==> config.mk <==
export PLATFORM = asap7
export DESIGN_NAME = cpu_control_unit
export DESIGN_NICKNAME = d
export VERILOG_FILES = /design/src/rtl/cpu_control_unit.sv
export SDC_FILE = /design/constraint.sdc
export NUM_CORES = 1
export LEC_CHECK = 0
export BUFFER_PORTS_ARGS = -buffer_cell BUFx2_ASAP7_75t_R
export CORE_ASPECT_RATIO = 0.6
export CORE_MARGIN = 1
export CORE_UTILIZATION = 49
export CORNER = TC
export CTS_BUF_LIST = BUFx8_ASAP7_75t_R BUFx16f_ASAP7_75t_R
export DETAILED_ROUTE_END_ITERATION = 10
export PLACE_DENSITY = 0.83
export REMOVE_ABC_BUFFERS = 1
export SYNTH_ARGS = -nofsm -noshare
export SYNTH_HDL_FRONTEND = slang
export SYNTH_SLANG_ARGS = --single-unit
==> constraint.sdc <==
# times in ps, capacitances in fF
create_clock -name clk -period 580 [get_ports clk]
set_clock_uncertainty 20 [all_clocks]
set_input_delay 29 -clock clk [delete_from_list [all_inputs] [get_ports clk]]
set_output_delay 29 -clock clk [all_outputs]
set_load 2 [all_outputs]
==> src/rtl/cpu_control_unit.sv <==
// cpu_control_unit: multi-cycle sequencer for the 16-bit CPU core.
// Fetches over a req/ack handshake into the instruction register, waits one cycle for the
// decoder to register its fields, then executes and optionally writes back.
//
// Ports:
//   clk, reset        clock; asynchronous active-high reset
//   imem_req/addr     fetch request and address (= pc), asserted only in FETCH
//   imem_ack/rdata    fetch completion and instruction word
//   ir                instruction register, feeds the decoder
//   opcode, reg_b,    registered decoder fields, consumed in EXEC
//   imm_value
//   zero_flag         ALU zero flag, sampled in EXEC
//   alu_en, alu_op    ALU strobe (EXEC, ALU opcodes) and forwarded opcode (EXEC/WB)
//   rf_we, wb_sel_imm register-file write strobe and source select (WB)
//   pc, halted,       program counter, halt indicator, sticky illegal-opcode flag
//   illegal, state    debug view of the sequencer state
module cpu_control_unit #(
  parameter int unsigned PC_WIDTH = 8
) (
  input  logic                clk,
  input  logic                reset,
  output logic                imem_req,
  output logic [PC_WIDTH-1:0] imem_addr,
  input  logic                imem_ack,
  input  logic [15:0]         imem_rdata,
  output logic [15:0]         ir,
  input  logic [3:0]          opcode,
  input  logic [3:0]          reg_b,
  input  logic [3:0]          imm_value,
  input  logic                zero_flag,
  output logic                alu_en,
  output logic [3:0]          alu_op,
  output logic                rf_we,
  output logic                wb_sel_imm,
  output logic [PC_WIDTH-1:0] pc,
  output logic                halted,
  output logic                illegal,
  output logic [2:0]          state
);

  typedef enum logic [2:0] {
    StStart  = 3'd0,
    StFetch  = 3'd1,
    StDecode = 3'd2,
    StExec   = 3'd3,
    StWb     = 3'd4,
    StHalt   = 3'd5
  } state_e;

  state_e              state_q, state_d;
  logic [PC_WIDTH-1:0] pc_q, pc_d;
  logic [15:0]         ir_q, ir_d;
  logic [3:0]          alu_op_q, alu_op_d;
  logic                illegal_q, illegal_d;

  logic [PC_WIDTH-1:0] pc_inc;
  logic [PC_WIDTH-1:0] imm_sext;

  assign pc_inc   = pc_q + PC_WIDTH'(1);
  assign imm_sext = {{(PC_WIDTH-4){imm_value[3]}}, imm_value};

  always_comb begin
    state_d   = state_q;
    pc_d      = pc_q;
    ir_d      = ir_q;
    alu_op_d  = 4'h0;
    illegal_d = illegal_q;
    unique case (state_q)
      StStart: state_d = StFetch;
      StFetch: begin
        if (imem_ack) begin
          ir_d    = imem_rdata;
          state_d = StDecode;
        end
      end
      // Capture the opcode from ir so alu_op is a flop output throughout EXEC and WB.
      StDecode: begin
        state_d  = StExec;
        alu_op_d = ir_q[15:12];
      end
      StExec: begin
        unique case (opcode)
          4'h0: begin
            pc_d    = pc_inc;
            state_d = StFetch;
          end
          4'h1, 4'h2, 4'h3, 4'h4, 4'h5, 4'h6, 4'h7, 4'h8: begin
            alu_op_d = alu_op_q;
            state_d  = StWb;
          end
          4'h9: begin
            pc_d    = PC_WIDTH'({reg_b, imm_value});
            state_d = StFetch;
          end
          4'hA: begin
            pc_d    = zero_flag ? (pc_inc + imm_sext) : pc_inc;
            state_d = StFetch;
          end
          4'hF: state_d = StHalt;
          default: begin
            illegal_d = 1'b1;
            pc_d      = pc_inc;
            state_d   = StFetch;
          end
        endcase
      end
      StWb: begin
        pc_d    = pc_inc;
        state_d = StFetch;
      end
      StHalt:  state_d = StHalt;
      default: state_d = StStart;
    endcase
  end

  always_ff @(posedge clk or posedge reset) begin
    if (reset) begin
      state_q   <= StStart;
      pc_q      <= '0;
      ir_q      <= '0;
      alu_op_q  <= 4'h0;
      illegal_q <= 1'b0;
    end else begin
      state_q   <= state_d;
      pc_q      <= pc_d;
      ir_q      <= ir_d;
      alu_op_q  <= alu_op_d;
      illegal_q <= illegal_d;
    end
  end

  // Strobes decode only flop outputs, so reset kills them without waiting for an edge.
  assign imem_req   = (state_q == StFetch);
  assign imem_addr  = pc_q;
  assign alu_en     = (state_q == StExec) && (alu_op_q != 4'h0) && !alu_op_q[3];
  assign rf_we      = (state_q == StWb);
  assign wb_sel_imm = (state_q == StWb) && (alu_op_q == 4'h8);

  assign ir      = ir_q;
  assign alu_op  = alu_op_q;
  assign pc      = pc_q;
  assign halted  = (state_q == StHalt);
  assign illegal = illegal_q;
  assign state   = state_q;

endmodule

==> flow_summary_export.csv, run 1 <==
group,metric,value,unit
finish,nets,419,
clock_tree,cts_tree,"built",
status,status,"completed",
finish,utilization,64.8,%
clock_tree,cts_setup_buffers,0,
sta,fin_tns_setup,0,ps
clock_tree,htree_levels,2,
sta,fin_crit_sh,79.1,%
hold_path,min_path_type,"in2reg",
sta,setup_violations,0,
drt,drc,0,
sta,slew_viol_final,0,
logic_synthesis,synthCells,278,
finish,layout.cells.most_common,"BUFx2",
logic_synthesis,synth.distinct_cells,35,
logic_synthesis,ys_seq_area_share,34.5,%
sta,max-slew-margin-rel,57.8,%
logic_synthesis,synth_top_area_share,34.5,%
power,leakagePower,31.6,nW
worst_setup_path,max_stage_delay,90,ps
power,peakVddDrop,5710,uV
floorplanning,die-area,111,um2
placement,dp_hpwl,647,um
sta,max_freq,2180,MHz
placement,io_buffers,76,
worst_setup_path,cp_cell_sequence,"XOR2x2 > FAx1 > FAx1 > INVx1 > MAJx2 > OAI21x1 > AO21x1 > XNOR2x2 > AO21x1 > AOI22x1",
drt,drt_iter0_drc,82,
finish,num_antenna_cells,0,
finish,layout_common_cells,"BUFx2, INVx1, AO21x1, DFFASRHQNx1, TIEHIx1",
floorplanning,fp-row-count,23,
floorplanning,die_w,12.9,um
worst_setup_path,cp_top_family,"adder cells",
logic_synthesis,synth_top_cell_by_area,"DFFASRHQNx1",
floorplanning,start_util,52.1,%
placement,place_congestion,0.577,
global_routing,gr-total-overflow,0,
global_routing,track_usage,9.21,%
logic_synthesis,synth_area,35.1,um2
clock_tree,cts_buffer_depth,2,
worst_setup_path,path_buf_inv,1,
global_routing,grt_max_degree,33,
worst_setup_path,worst_setup_path_start_kind,"flip-flop",
worst_setup_path,endpoint_kind,"flip-flop",
placement,dp_slack,125,ps
drt,vias,3029,
worst_setup_path,worstPathMaxFanout,10,
global_routing,grt_pass1_vias,2772,
drt,firstDrtPassIters,4,
drt,postRouteAntennaNets,0,
worst_setup_path,worst-setup-path-type,"reg2reg",
drt,via_per_inst,7.03,
global_routing,grt_first_pass_wirelength,1.33,mm
finish,drive_gt1_share,41.0,%
logic_synthesis,syn_avg_cell_area,0.126,um2
clock_tree,numCtsBuffers,5,
sta,min_period,459,ps
sta,whs,2.36,ps
power,p_total,0.000462,W
logic_synthesis,netlist_top_cells_area,"DFFASRHQNx1, AO21x1, OA21x2, INVx1, BUFx2",
worst_setup_path,cp_data_arrival_time,463,ps
logic_synthesis,yosys_register_bits,32,
clock_tree,insertion_delay,46,ps
worst_setup_path,worst_path_max_delay_cell,"DFFASRHQNx1",
clock_tree,clock-sinks,32,
flow_run,cap_violations,0,
floorplanning,ios,77,
logic_synthesis,synth-warning-count,1,
drt,post_drt_wl_per_cell,1.96,um
clock_tree,cts-root-buf,"BUFx8",
power,cellPowerDensity,10600,nW/um2
sta,rsz0062_at_grt,"false",
sta,setup_ws,121,ps
sta,hold_viol,0,
clock_tree,clk_pin_slew,14,ps
floorplanning,core,67.4,um2
floorplanning,die_h,8.56,um
finish,area_growth,24.4,%
worst_setup_path,worstPathRequired,585,ps
sta,tightest_slew,135,ps
drt,routed_wl,844,um
## metrics by stage
step	std cells	cell area [um2]
2_1_floorplan	284	34.5
3_3_place_gp	407	41.5
6_report	431	43.7
5_1_grt	431	43.7
3_5_place_dp	407	41.5
4_1_cts	431	43.7
## final timing paths
| check | startpoint | to | slack (ps) | cells after the start |
|---|---|---|---|---|
| max | imem_addr[0]$_DFFE_PP0P_ | imem_addr[5]$_DFFE_PP0P_ | 121 | 10 |
| min | imem_rdata[2] | ir[2]$_DFFE_PP0P_ | 2 | 3 |
| max reg2reg | imem_addr[0]$_DFFE_PP0P_ | imem_addr[5]$_DFFE_PP0P_ | 121 | 10 |
| min reg2reg | ir[13]$_DFFE_PP0P_ | alu_op[1]$_DFFE_PP0P_ | 37 | 1 |
| max in group asynchronous | reset | imem_addr[2]$_DFFE_PP0P_ | 497 | 4 |
| min in group asynchronous | reset | imem_addr[6]$_DFFE_PP0P_ | 12 | 4 |
## tightest hold or removal path: stages
cell and delay [ps]:
BUFx2 15, BUFx2 17, OA21x2 22
## state kept, by name (all words and copies together) (netlist names)
register	flops
imem_addr	8
ir	16
alu_op	4
state	3
illegal	1
## logic make-up (layout without fill, tap and decap cells)
| kind of cell | count (synthesis) | after routing | synth area share (%) |
|---|---|---|---|
| flip-flops | 32 | 32 | 34.5 |
| AO/OA/AOI/OAI | 98 | 98 | 31.4 |
| buffers and inverters | 73 | 149 | 11.6 |
| other | 1 | 32 | 0.125 |
| adder cells (fa/ha/maj) | 3 | 3 | 1.54 |
| XOR/XNOR | 12 | 12 | 5.56 |
| AND/OR/NAND/NOR | 59 | 59 | 15.2 |
## power breakdown
part | internal (W) | switching [W] | total [W]
combinational | 0.000134 | 0.000143 | 0.000277
clock | 0.0000300 | 0.0000222 | 0.0000522
sequential | 0.000105 | 0.0000281 | 0.000133
## cell type report
type                       count  area (um2)
inverter                      48        2.10
clock inverter                 2       0.102
sequential                    32        12.1
tap                           46        1.34
multi-input combinational    172        18.9
clock buffer                   5       0.875
fill                         384        23.7
timing repair buffer          94        6.87
tie                           32        1.40
## layer usage
| layer | up-vias | global-route usage, % | wire (um) |
|---|---|---|---|
| M5 | 2 | 3.41 | 52 |
| M1 | 1114 | - | - |
| M2 | 1615 | 22.4 | 310 |
| M3 | 229 | 16.3 | 381 |
| M7 | - | 0 | 0 |
| M6 | 0 | 0 | 0 |
| M4 | 69 | 3.34 | 99 |
## timing repair
item / in CTS / in global routing
gates resized for setup: 0 / 0
hold buffers: 17 / 0
hold endpoints to repair: 28 / 0
## cells in the mapped netlist, drive strengths merged
master	n
AND2	5
AND3	13
AND4	5
AND5	1
AO21	32
AO22	4
AO221	3
AO31	2
AO32	3
AOI21	4
AOI211	3
AOI22	2
BUF	25
DFFASRHQN	32
FA	2
INV	48
MAJ	1
NAND2	13
NOR2	3
OA21	25
OA211	7
OA22	2
OA31	1
OAI21	6
OAI22	4
OR2	5
OR3	9
OR4	4
OR5	1
TIEHI	1
XNOR2	9
XOR2	3
(Power assumes the default switching activity.)
==> run 2, diff against run 1 <==
--- a/config.mk
+++ b/config.mk
@@ -5,14 +5,15 @@
 export SDC_FILE = /design/constraint.sdc
 export NUM_CORES = 1
 export LEC_CHECK = 0
+export ABC_AREA = 1
 export BUFFER_PORTS_ARGS = -buffer_cell BUFx2_ASAP7_75t_R
 export CORE_ASPECT_RATIO = 0.6
 export CORE_MARGIN = 1
-export CORE_UTILIZATION = 49
+export CORE_UTILIZATION = 48
 export CORNER = TC
 export CTS_BUF_LIST = BUFx8_ASAP7_75t_R BUFx16f_ASAP7_75t_R
 export DETAILED_ROUTE_END_ITERATION = 10
-export PLACE_DENSITY = 0.83
+export PLACE_DENSITY = 0.85
 export REMOVE_ABC_BUFFERS = 1
 export SYNTH_ARGS = -nofsm -noshare
 export SYNTH_HDL_FRONTEND = slang
==> constraint.sdc (replaced) <==
# times in ps, capacitances in fF
create_clock -name clk -period 370 [get_ports clk]
set_clock_uncertainty 20 [all_clocks]
set_input_delay 18.5 -clock clk [delete_from_list [all_inputs] [get_ports clk]]
set_output_delay 18.5 -clock clk [all_outputs]
set_load 2 [all_outputs]
==> run 2 against run 1 <==
Synthesized area decreased by 1.6%. Power fell by 58%. Wire length is 1.7% lower. Combinational power decreased by 87%. First-iteration DRC count shrank 22%. Core utilization up 0.68 points. Worst hold slack lost 1.9 ps. Sequential power shrank 54%. Critical path type unchanged.
==> flow_summary_export.csv, run 2 <==
group,metric,value,unit
placement,placed_area,42.9,um2
status,status,"completed",
clock_tree,clk_pin_slew,14,ps
logic_synthesis,synthFlopType,"DFFASRHQNx1",
drt,via_per_inst,6.48,
drt,drt_iter0_drc,64,
worst_setup_path,worst-setup-path-type,"reg2reg",
worst_setup_path,endpoint_kind,"flip-flop",
global_routing,gr-total-overflow,0,
power,p_total,0.000195,W
drt,post_drt_wl_per_cell,1.77,um
clock_tree,htree_levels,2,
placement,dp_hpwl,655,um
logic_synthesis,synth_top_cell_by_area,"DFFASRHQNx1",
global_routing,grt_first_pass_wirelength,1.33,mm
drt,vias,3045,
finish,largest_register_ffs,16,
finish,fillCellCount,404,
logic_synthesis,yosys_register_bits,32,
finish,drive_gt1_share,38.4,%
worst_setup_path,cp_top_family,"simple AND/OR/NAND/NOR gates",
placement,place_congestion,0.554,
clock_tree,clock-sinks,32,
drt,firstDrtPassIters,3,
clock_tree,cts_buffer_depth,2,
worst_setup_path,worstPathRequired,378,ps
sta,min_period,361,ps
flow_run,cap_violations,0,
worst_setup_path,cp_cell_sequence,"BUFx3 > NOR2x2 > NAND2x2 > XOR2x2 > XOR2x2 > NAND2x1 > OAI21x1 > OR2x2 > AOI21x1 > OAI21x1 > AOI21x1",
finish,regArea,12.1,um2
sta,max_freq,2770,MHz
global_routing,m2_usage,22.8,%
placement,io_buffers,76,
sta,setup_violations,0,
power,cellPowerDensity,4210,nW/um2
logic_synthesis,synth_common_cells,"INVx1, AO21x1, DFFASRHQNx1, AND3x1",
sta,slew_viol_final,0,
clock_tree,cts-root-buf,"BUFx8",
worst_setup_path,worstPathMaxFanout,5,
logic_synthesis,netlist_top_cells_area,"DFFASRHQNx1, AO21x1, AND3x1, INVx1, XOR2x2",
clock_tree,numCtsBuffers,5,
drt,postRouteAntennaNets,0,
finish,num_antenna_cells,0,
logic_synthesis,synth_area,34.6,um2
sta,hold_viol,0,
worst_setup_path,worst_setup_path_start_kind,"flip-flop",
global_routing,grt_max_degree,21,
clock_tree,insertion_delay,46,ps
worst_setup_path,path_buf_inv,1,
logic_synthesis,synthCells,283,
floorplanning,start_util,48.9,%
finish,fin_area,46.3,um2
finish,nets,456,
logic_synthesis,synth-async-reset-ratio,100,%
finish,area_growth,34.0,%
global_routing,gr-max-usage-layer,"M2",
logic_synthesis,syn_avg_cell_area,0.122,um2
power,peakVddDrop,2460,uV
logic_synthesis,yosysMostFrequentCell,"INVx1",
finish,layout_common_cells,"BUFx2, INVx1, AO21x1, DFFASRHQNx1, TIEHIx1",
hold_path,min_path_type,"in2async",
floorplanning,fp-row-count,24,
global_routing,m4_usage,2.80,%
sta,fin_crit_sh,97.6,%
worst_setup_path,worst_path_max_delay_cell,"DFFASRHQNx1",
global_routing,grt_pass1_vias,2863,
sta,tightest_slew,147,ps
logic_synthesis,synth.distinct_cells,28,
floorplanning,die_w,13.0,um
sta,max-slew-margin-rel,54.0,%
logic_synthesis,synth_top_area_share,35.1,%
floorplanning,ios,77,
drt,drc,0,
logic_synthesis,ys_seq_area_share,35.1,%
finish,layout.cells.most_common,"BUFx2",
floorplanning,die_h,8.57,um
worst_setup_path,cp_data_arrival_time,370,ps
power,leakagePower,42.0,nW
sta,whs,0.420,ps
floorplanning,core,70.7,um2
floorplanning,die-area,111,um2
logic_synthesis,synth-warning-count,1,
finish,multi_input_area,18.5,um2
sta,rsz0062_at_grt,"false",
global_routing,track_usage,9.30,%
clock_tree,cts_tree,"built",
global_routing,grtUsagem3,16.5,%
worst_setup_path,max_stage_delay,70,ps
drt,routed_wl,830,um
## run 2: worst reg2reg max path: cells and delay by family (launching register included)
| family | cells | stage delay (ps) |
|---|---|---|
| flip-flops | 1 | 70 |
| buffers and inverters | 1 | 30 |
| AND/OR/NAND/NOR | 4 | 85 |
| AO/OA/AOI/OAI | 4 | 54 |
| XOR/XNOR | 2 | 84 |
## run 2: layout make-up
class                      count  share of cell area (%)
sequential                    32                    26.2
tap                           48                    3.02
tie                           32                    3.02
multi-input combinational    173                    40.0
timing repair buffer         120                    19.5
inverter                      58                    5.61
clock buffer                   7                    2.65
## run 2: cell families after synthesis
group,synth area share (%)
compound gates,24.7
buf+inv,11.7
simple gates,20.8
flops,35.1
xor+xnor,5.57
fa+ha+maj,1.94
other cells,0.127
## run 2: worst paths after layout
kind / startpoint / end / slack, ps / cells after the start
max reg2reg: imem_addr[0]$_DFFE_PP0P_ / imem_addr[6]$_DFFE_PP0P_ / 9 / 11
min: reset / imem_addr[3]$_DFFE_PP0P_ / 0.4 / 3
max in group asynchronous: reset / alu_op[0]$_DFFE_PP0P_ / 238 / 4
max: imem_addr[0]$_DFFE_PP0P_ / imem_addr[6]$_DFFE_PP0P_ / 9 / 11
min in group clk: opcode[2] / state[2]$_DFFE_PP0P_ / 1 / 4
min reg2reg: ir[13]$_DFFE_PP0P_ / alu_op[1]$_DFFE_PP0P_ / 50 / 2
## run 2: per-stage QoR
step	util (%)	TNS, ps	instances	setup slack, ps
final	65.5	0	470	8.81
after global routing	65.5	0	470	0.127
after CTS	65.0	0	468	8.09
after detailed placement	60.6	0	436	3.09
after global placement	60.6	0	436	9.97
after floorplan	-	-38.1	295	-25.9
## run 2: power by group
| group | internal, W | leakage, nW | switching, W |
|---|---|---|---|
| clock | 0.0000638 | 1.67 | 0.0000347 |
| sequential | 0.0000611 | 4.84 | 0.0000000886 |
| combinational | 0.0000154 | 35.5 | 0.0000199 |
## run 2: routing by layer
metal / vias to the layer above / wire [um]
M7: - / 0
M5: 0 / 48
M4: 60 / 98
M3: 244 / 381
M1: 1148 / -
M2: 1593 / 301
M6: 0 / 0
## run 2: what timing repair did
action,in CTS,in global routing
gates resized for setup,0,3
hold buffers,25,0
hold endpoints to repair,37,0
endpoints found under the setup margin,0,2
setup buffers,0,2
==> run 3, diff against run 2 <==
--- a/config.mk
+++ b/config.mk
@@ -7,11 +7,11 @@
 export LEC_CHECK = 0
 export ABC_AREA = 1
 export BUFFER_PORTS_ARGS = -buffer_cell BUFx2_ASAP7_75t_R
+export CAP_MARGIN = 25
 export CORE_ASPECT_RATIO = 0.6
 export CORE_MARGIN = 1
 export CORE_UTILIZATION = 48
 export CORNER = TC
-export CTS_BUF_LIST = BUFx8_ASAP7_75t_R BUFx16f_ASAP7_75t_R
 export DETAILED_ROUTE_END_ITERATION = 10
 export PLACE_DENSITY = 0.85
 export REMOVE_ABC_BUFFERS = 1
==> run 3 against run 2 <==
Global-route usage is 0.45 points higher. Via count rose by 4.2%. Wire length is 4.5% higher. Count of clock-buffer cells in the layout unchanged. Largest cell class unchanged. Largest power group unchanged.
==> flow_summary_export.csv, run 3 (synthesized netlist as in run 2, its figures left out) <==
group,metric,value,unit
floorplanning,fp-row-count,24,
drt,drc,0,
sta,hold_viol,0,
floorplanning,die_h,8.57,um
flow_run,cap_violations,0,
power,cellPowerDensity,3690,nW/um2
finish,regArea,12.1,um2
global_routing,track_usage,9.74,%
clock_tree,cts_buffer_depth,2,
worst_setup_path,worstPathMaxFanout,5,
sta,setup_violations,0,
clock_tree,numCtsBuffers,5,
placement,placed_cells,436,
sta,max_freq,2770,MHz
clock_tree,clk_pin_slew,21,ps
worst_setup_path,r2r_start,"imem_addr[0]$_DFFE_PP0P_",
placement,io_buffers,76,
worst_setup_path,worstPathRequired,386,ps
floorplanning,die_w,13.0,um
worst_setup_path,r2r_setup_slack,10,ps
placement,place_congestion,0.554,
worst_setup_path,worst_setup_path_start_kind,"flip-flop",
worst_setup_path,endpoint_kind,"flip-flop",
clock_tree,cts-root-buf,"BUFx4",
drt,via_per_inst,6.42,
clock_tree,htree_levels,2,
worst_setup_path,startpoint,"imem_addr[0]$_DFFE_PP0P_",
floorplanning,core,70.7,um2
drt,postRouteAntennaNets,0,
floorplanning,start_util,48.9,%
finish,layout.cells.most_common,"BUFx2",
finish,nets,480,
worst_setup_path,timing.rr.end,"imem_addr[4]$_DFFE_PP0P_",
worst_setup_path,rr_worst_depth,11,
placement,placed_area,42.9,um2
global_routing,grt_max_degree,21,
sta,max-slew-margin-rel,53.1,%
drt,routed_wl,867,um
placement,dp_hpwl,655,um
clock_tree,insertion_delay,54,ps
finish,fin_area,47.7,um2
clock_tree,clock-sinks,32,
drt,firstDrtPassIters,3,
clock_tree,cts_tree,"built",
sta,slew_viol_final,0,
placement,dp_slack,3.09,ps
worst_setup_path,cp-endpoint,"imem_addr[4]$_DFFE_PP0P_",
global_routing,grt_first_pass_wirelength,1.39,mm
finish,fillCellCount,404,
power,leakagePower,43.3,nW
floorplanning,ios,77,
status,status,"completed",
hold_path,min_path_type,"in2reg",
global_routing,grt_pass1_vias,2990,
drt,vias,3172,
finish,drive_gt1_share,41.7,%
finish,area_growth,38.1,%
power,peakVddDrop,2740,uV
finish,multi_input_area,18.5,um2
worst_setup_path,worst-setup-path-type,"reg2reg",
finish,layout_common_cells,"BUFx2, INVx1, AO21x1, DFFASRHQNx1, TIEHIx1",
finish,largest_register_ffs,16,
sta,fin_tns_setup,0,ps
drt,post_drt_wl_per_cell,1.76,um
sta,tightest_slew,150,ps
finish,num_antenna_cells,0,
sta,setup_ws,9.61,ps
sta,fin_crit_sh,97.4,%
worst_setup_path,cp_data_arrival_time,376,ps
floorplanning,die-area,111,um2
global_routing,gr-total-overflow,0,
finish,instances_no_fill,494,
sta,min_period,360,ps
drt,drt_iter0_drc,69,
-- run 3: through the flow --
stage          total power (W)  utilization, %  hold WS [ps]
2_1_floorplan        0.0000817               -         -5.52
6_report              0.000176            67.5          1.29
3_3_place_gp         0.0000923            60.6          28.7
4_1_cts               0.000175            66.7          1.30
5_1_grt               0.000181            67.5          3.27
3_5_place_dp         0.0000926            60.6          30.0
-- run 3: how the worst min path moves through the flow --
stage                     startpoint                        to  slack [ps]  depth (start not counted)
after floorplan             imem_ack      state[0]$_DFFE_PP0P_          -6                          1
after global placement     opcode[3]       illegal$_DFFE_PP0P_          29                          2
after detailed placement   opcode[3]       illegal$_DFFE_PP0P_          30                          2
after CTS                  zero_flag  imem_addr[5]$_DFFE_PP0P_           1                          5
after global routing        reg_b[1]  imem_addr[5]$_DFFE_PP0P_           3                          5
final                       reg_b[2]  imem_addr[6]$_DFFE_PP0P_           1                          5
-- run 3: worst max-delay path: stages (launching register included) --
cell	delay, ps
DFFASRHQNx1	73
BUFx3	30
NOR2x2	20
NAND2x2	19
XOR2x2	38
XOR2x2	46
INVx2	12
NAND2x1	13
AO21x1	20
AND3x1	25
OAI21x1	11
AOI21x1	14
-- run 3: layout make-up --
cell class	count	area share, %
Sequential cell	32	25.4
Tie cell	32	2.93
Timing Repair Buffer	144	22.6
Multi-Input combinational cell	173	38.8
Clock buffer	7	1.80
Inverter	58	5.44
Tap cell	48	2.93
-- run 3: repair_timing --
item / 4_1_cts / 5_1_grt
resized for setup: 0 / 3
hold buffers: 47 / 0
endpoints found under the hold margin: 40 / 0
setup buffers: 0 / 4
endpoints found under the setup margin: 0 / 4
-- run 3: layer usage --
metal / wire length (um) / global-route usage [%] / up-vias
M7: 0 / 0 / -
M6: 0 / 0 / 0
M5: 52 / 4.03 / 0
M4: 96 / 2.80 / 63
M3: 409 / 17.9 / 242
M2: 309 / 23.1 / 1671
M1: - / - / 1196
-- run 3: power breakdown --
group	internal (W)	switching [W]
clock network	0.0000424	0.0000336
logic	0.0000183	0.0000210
registers	0.0000606	0.0000000894
total	0.000121	0.0000547
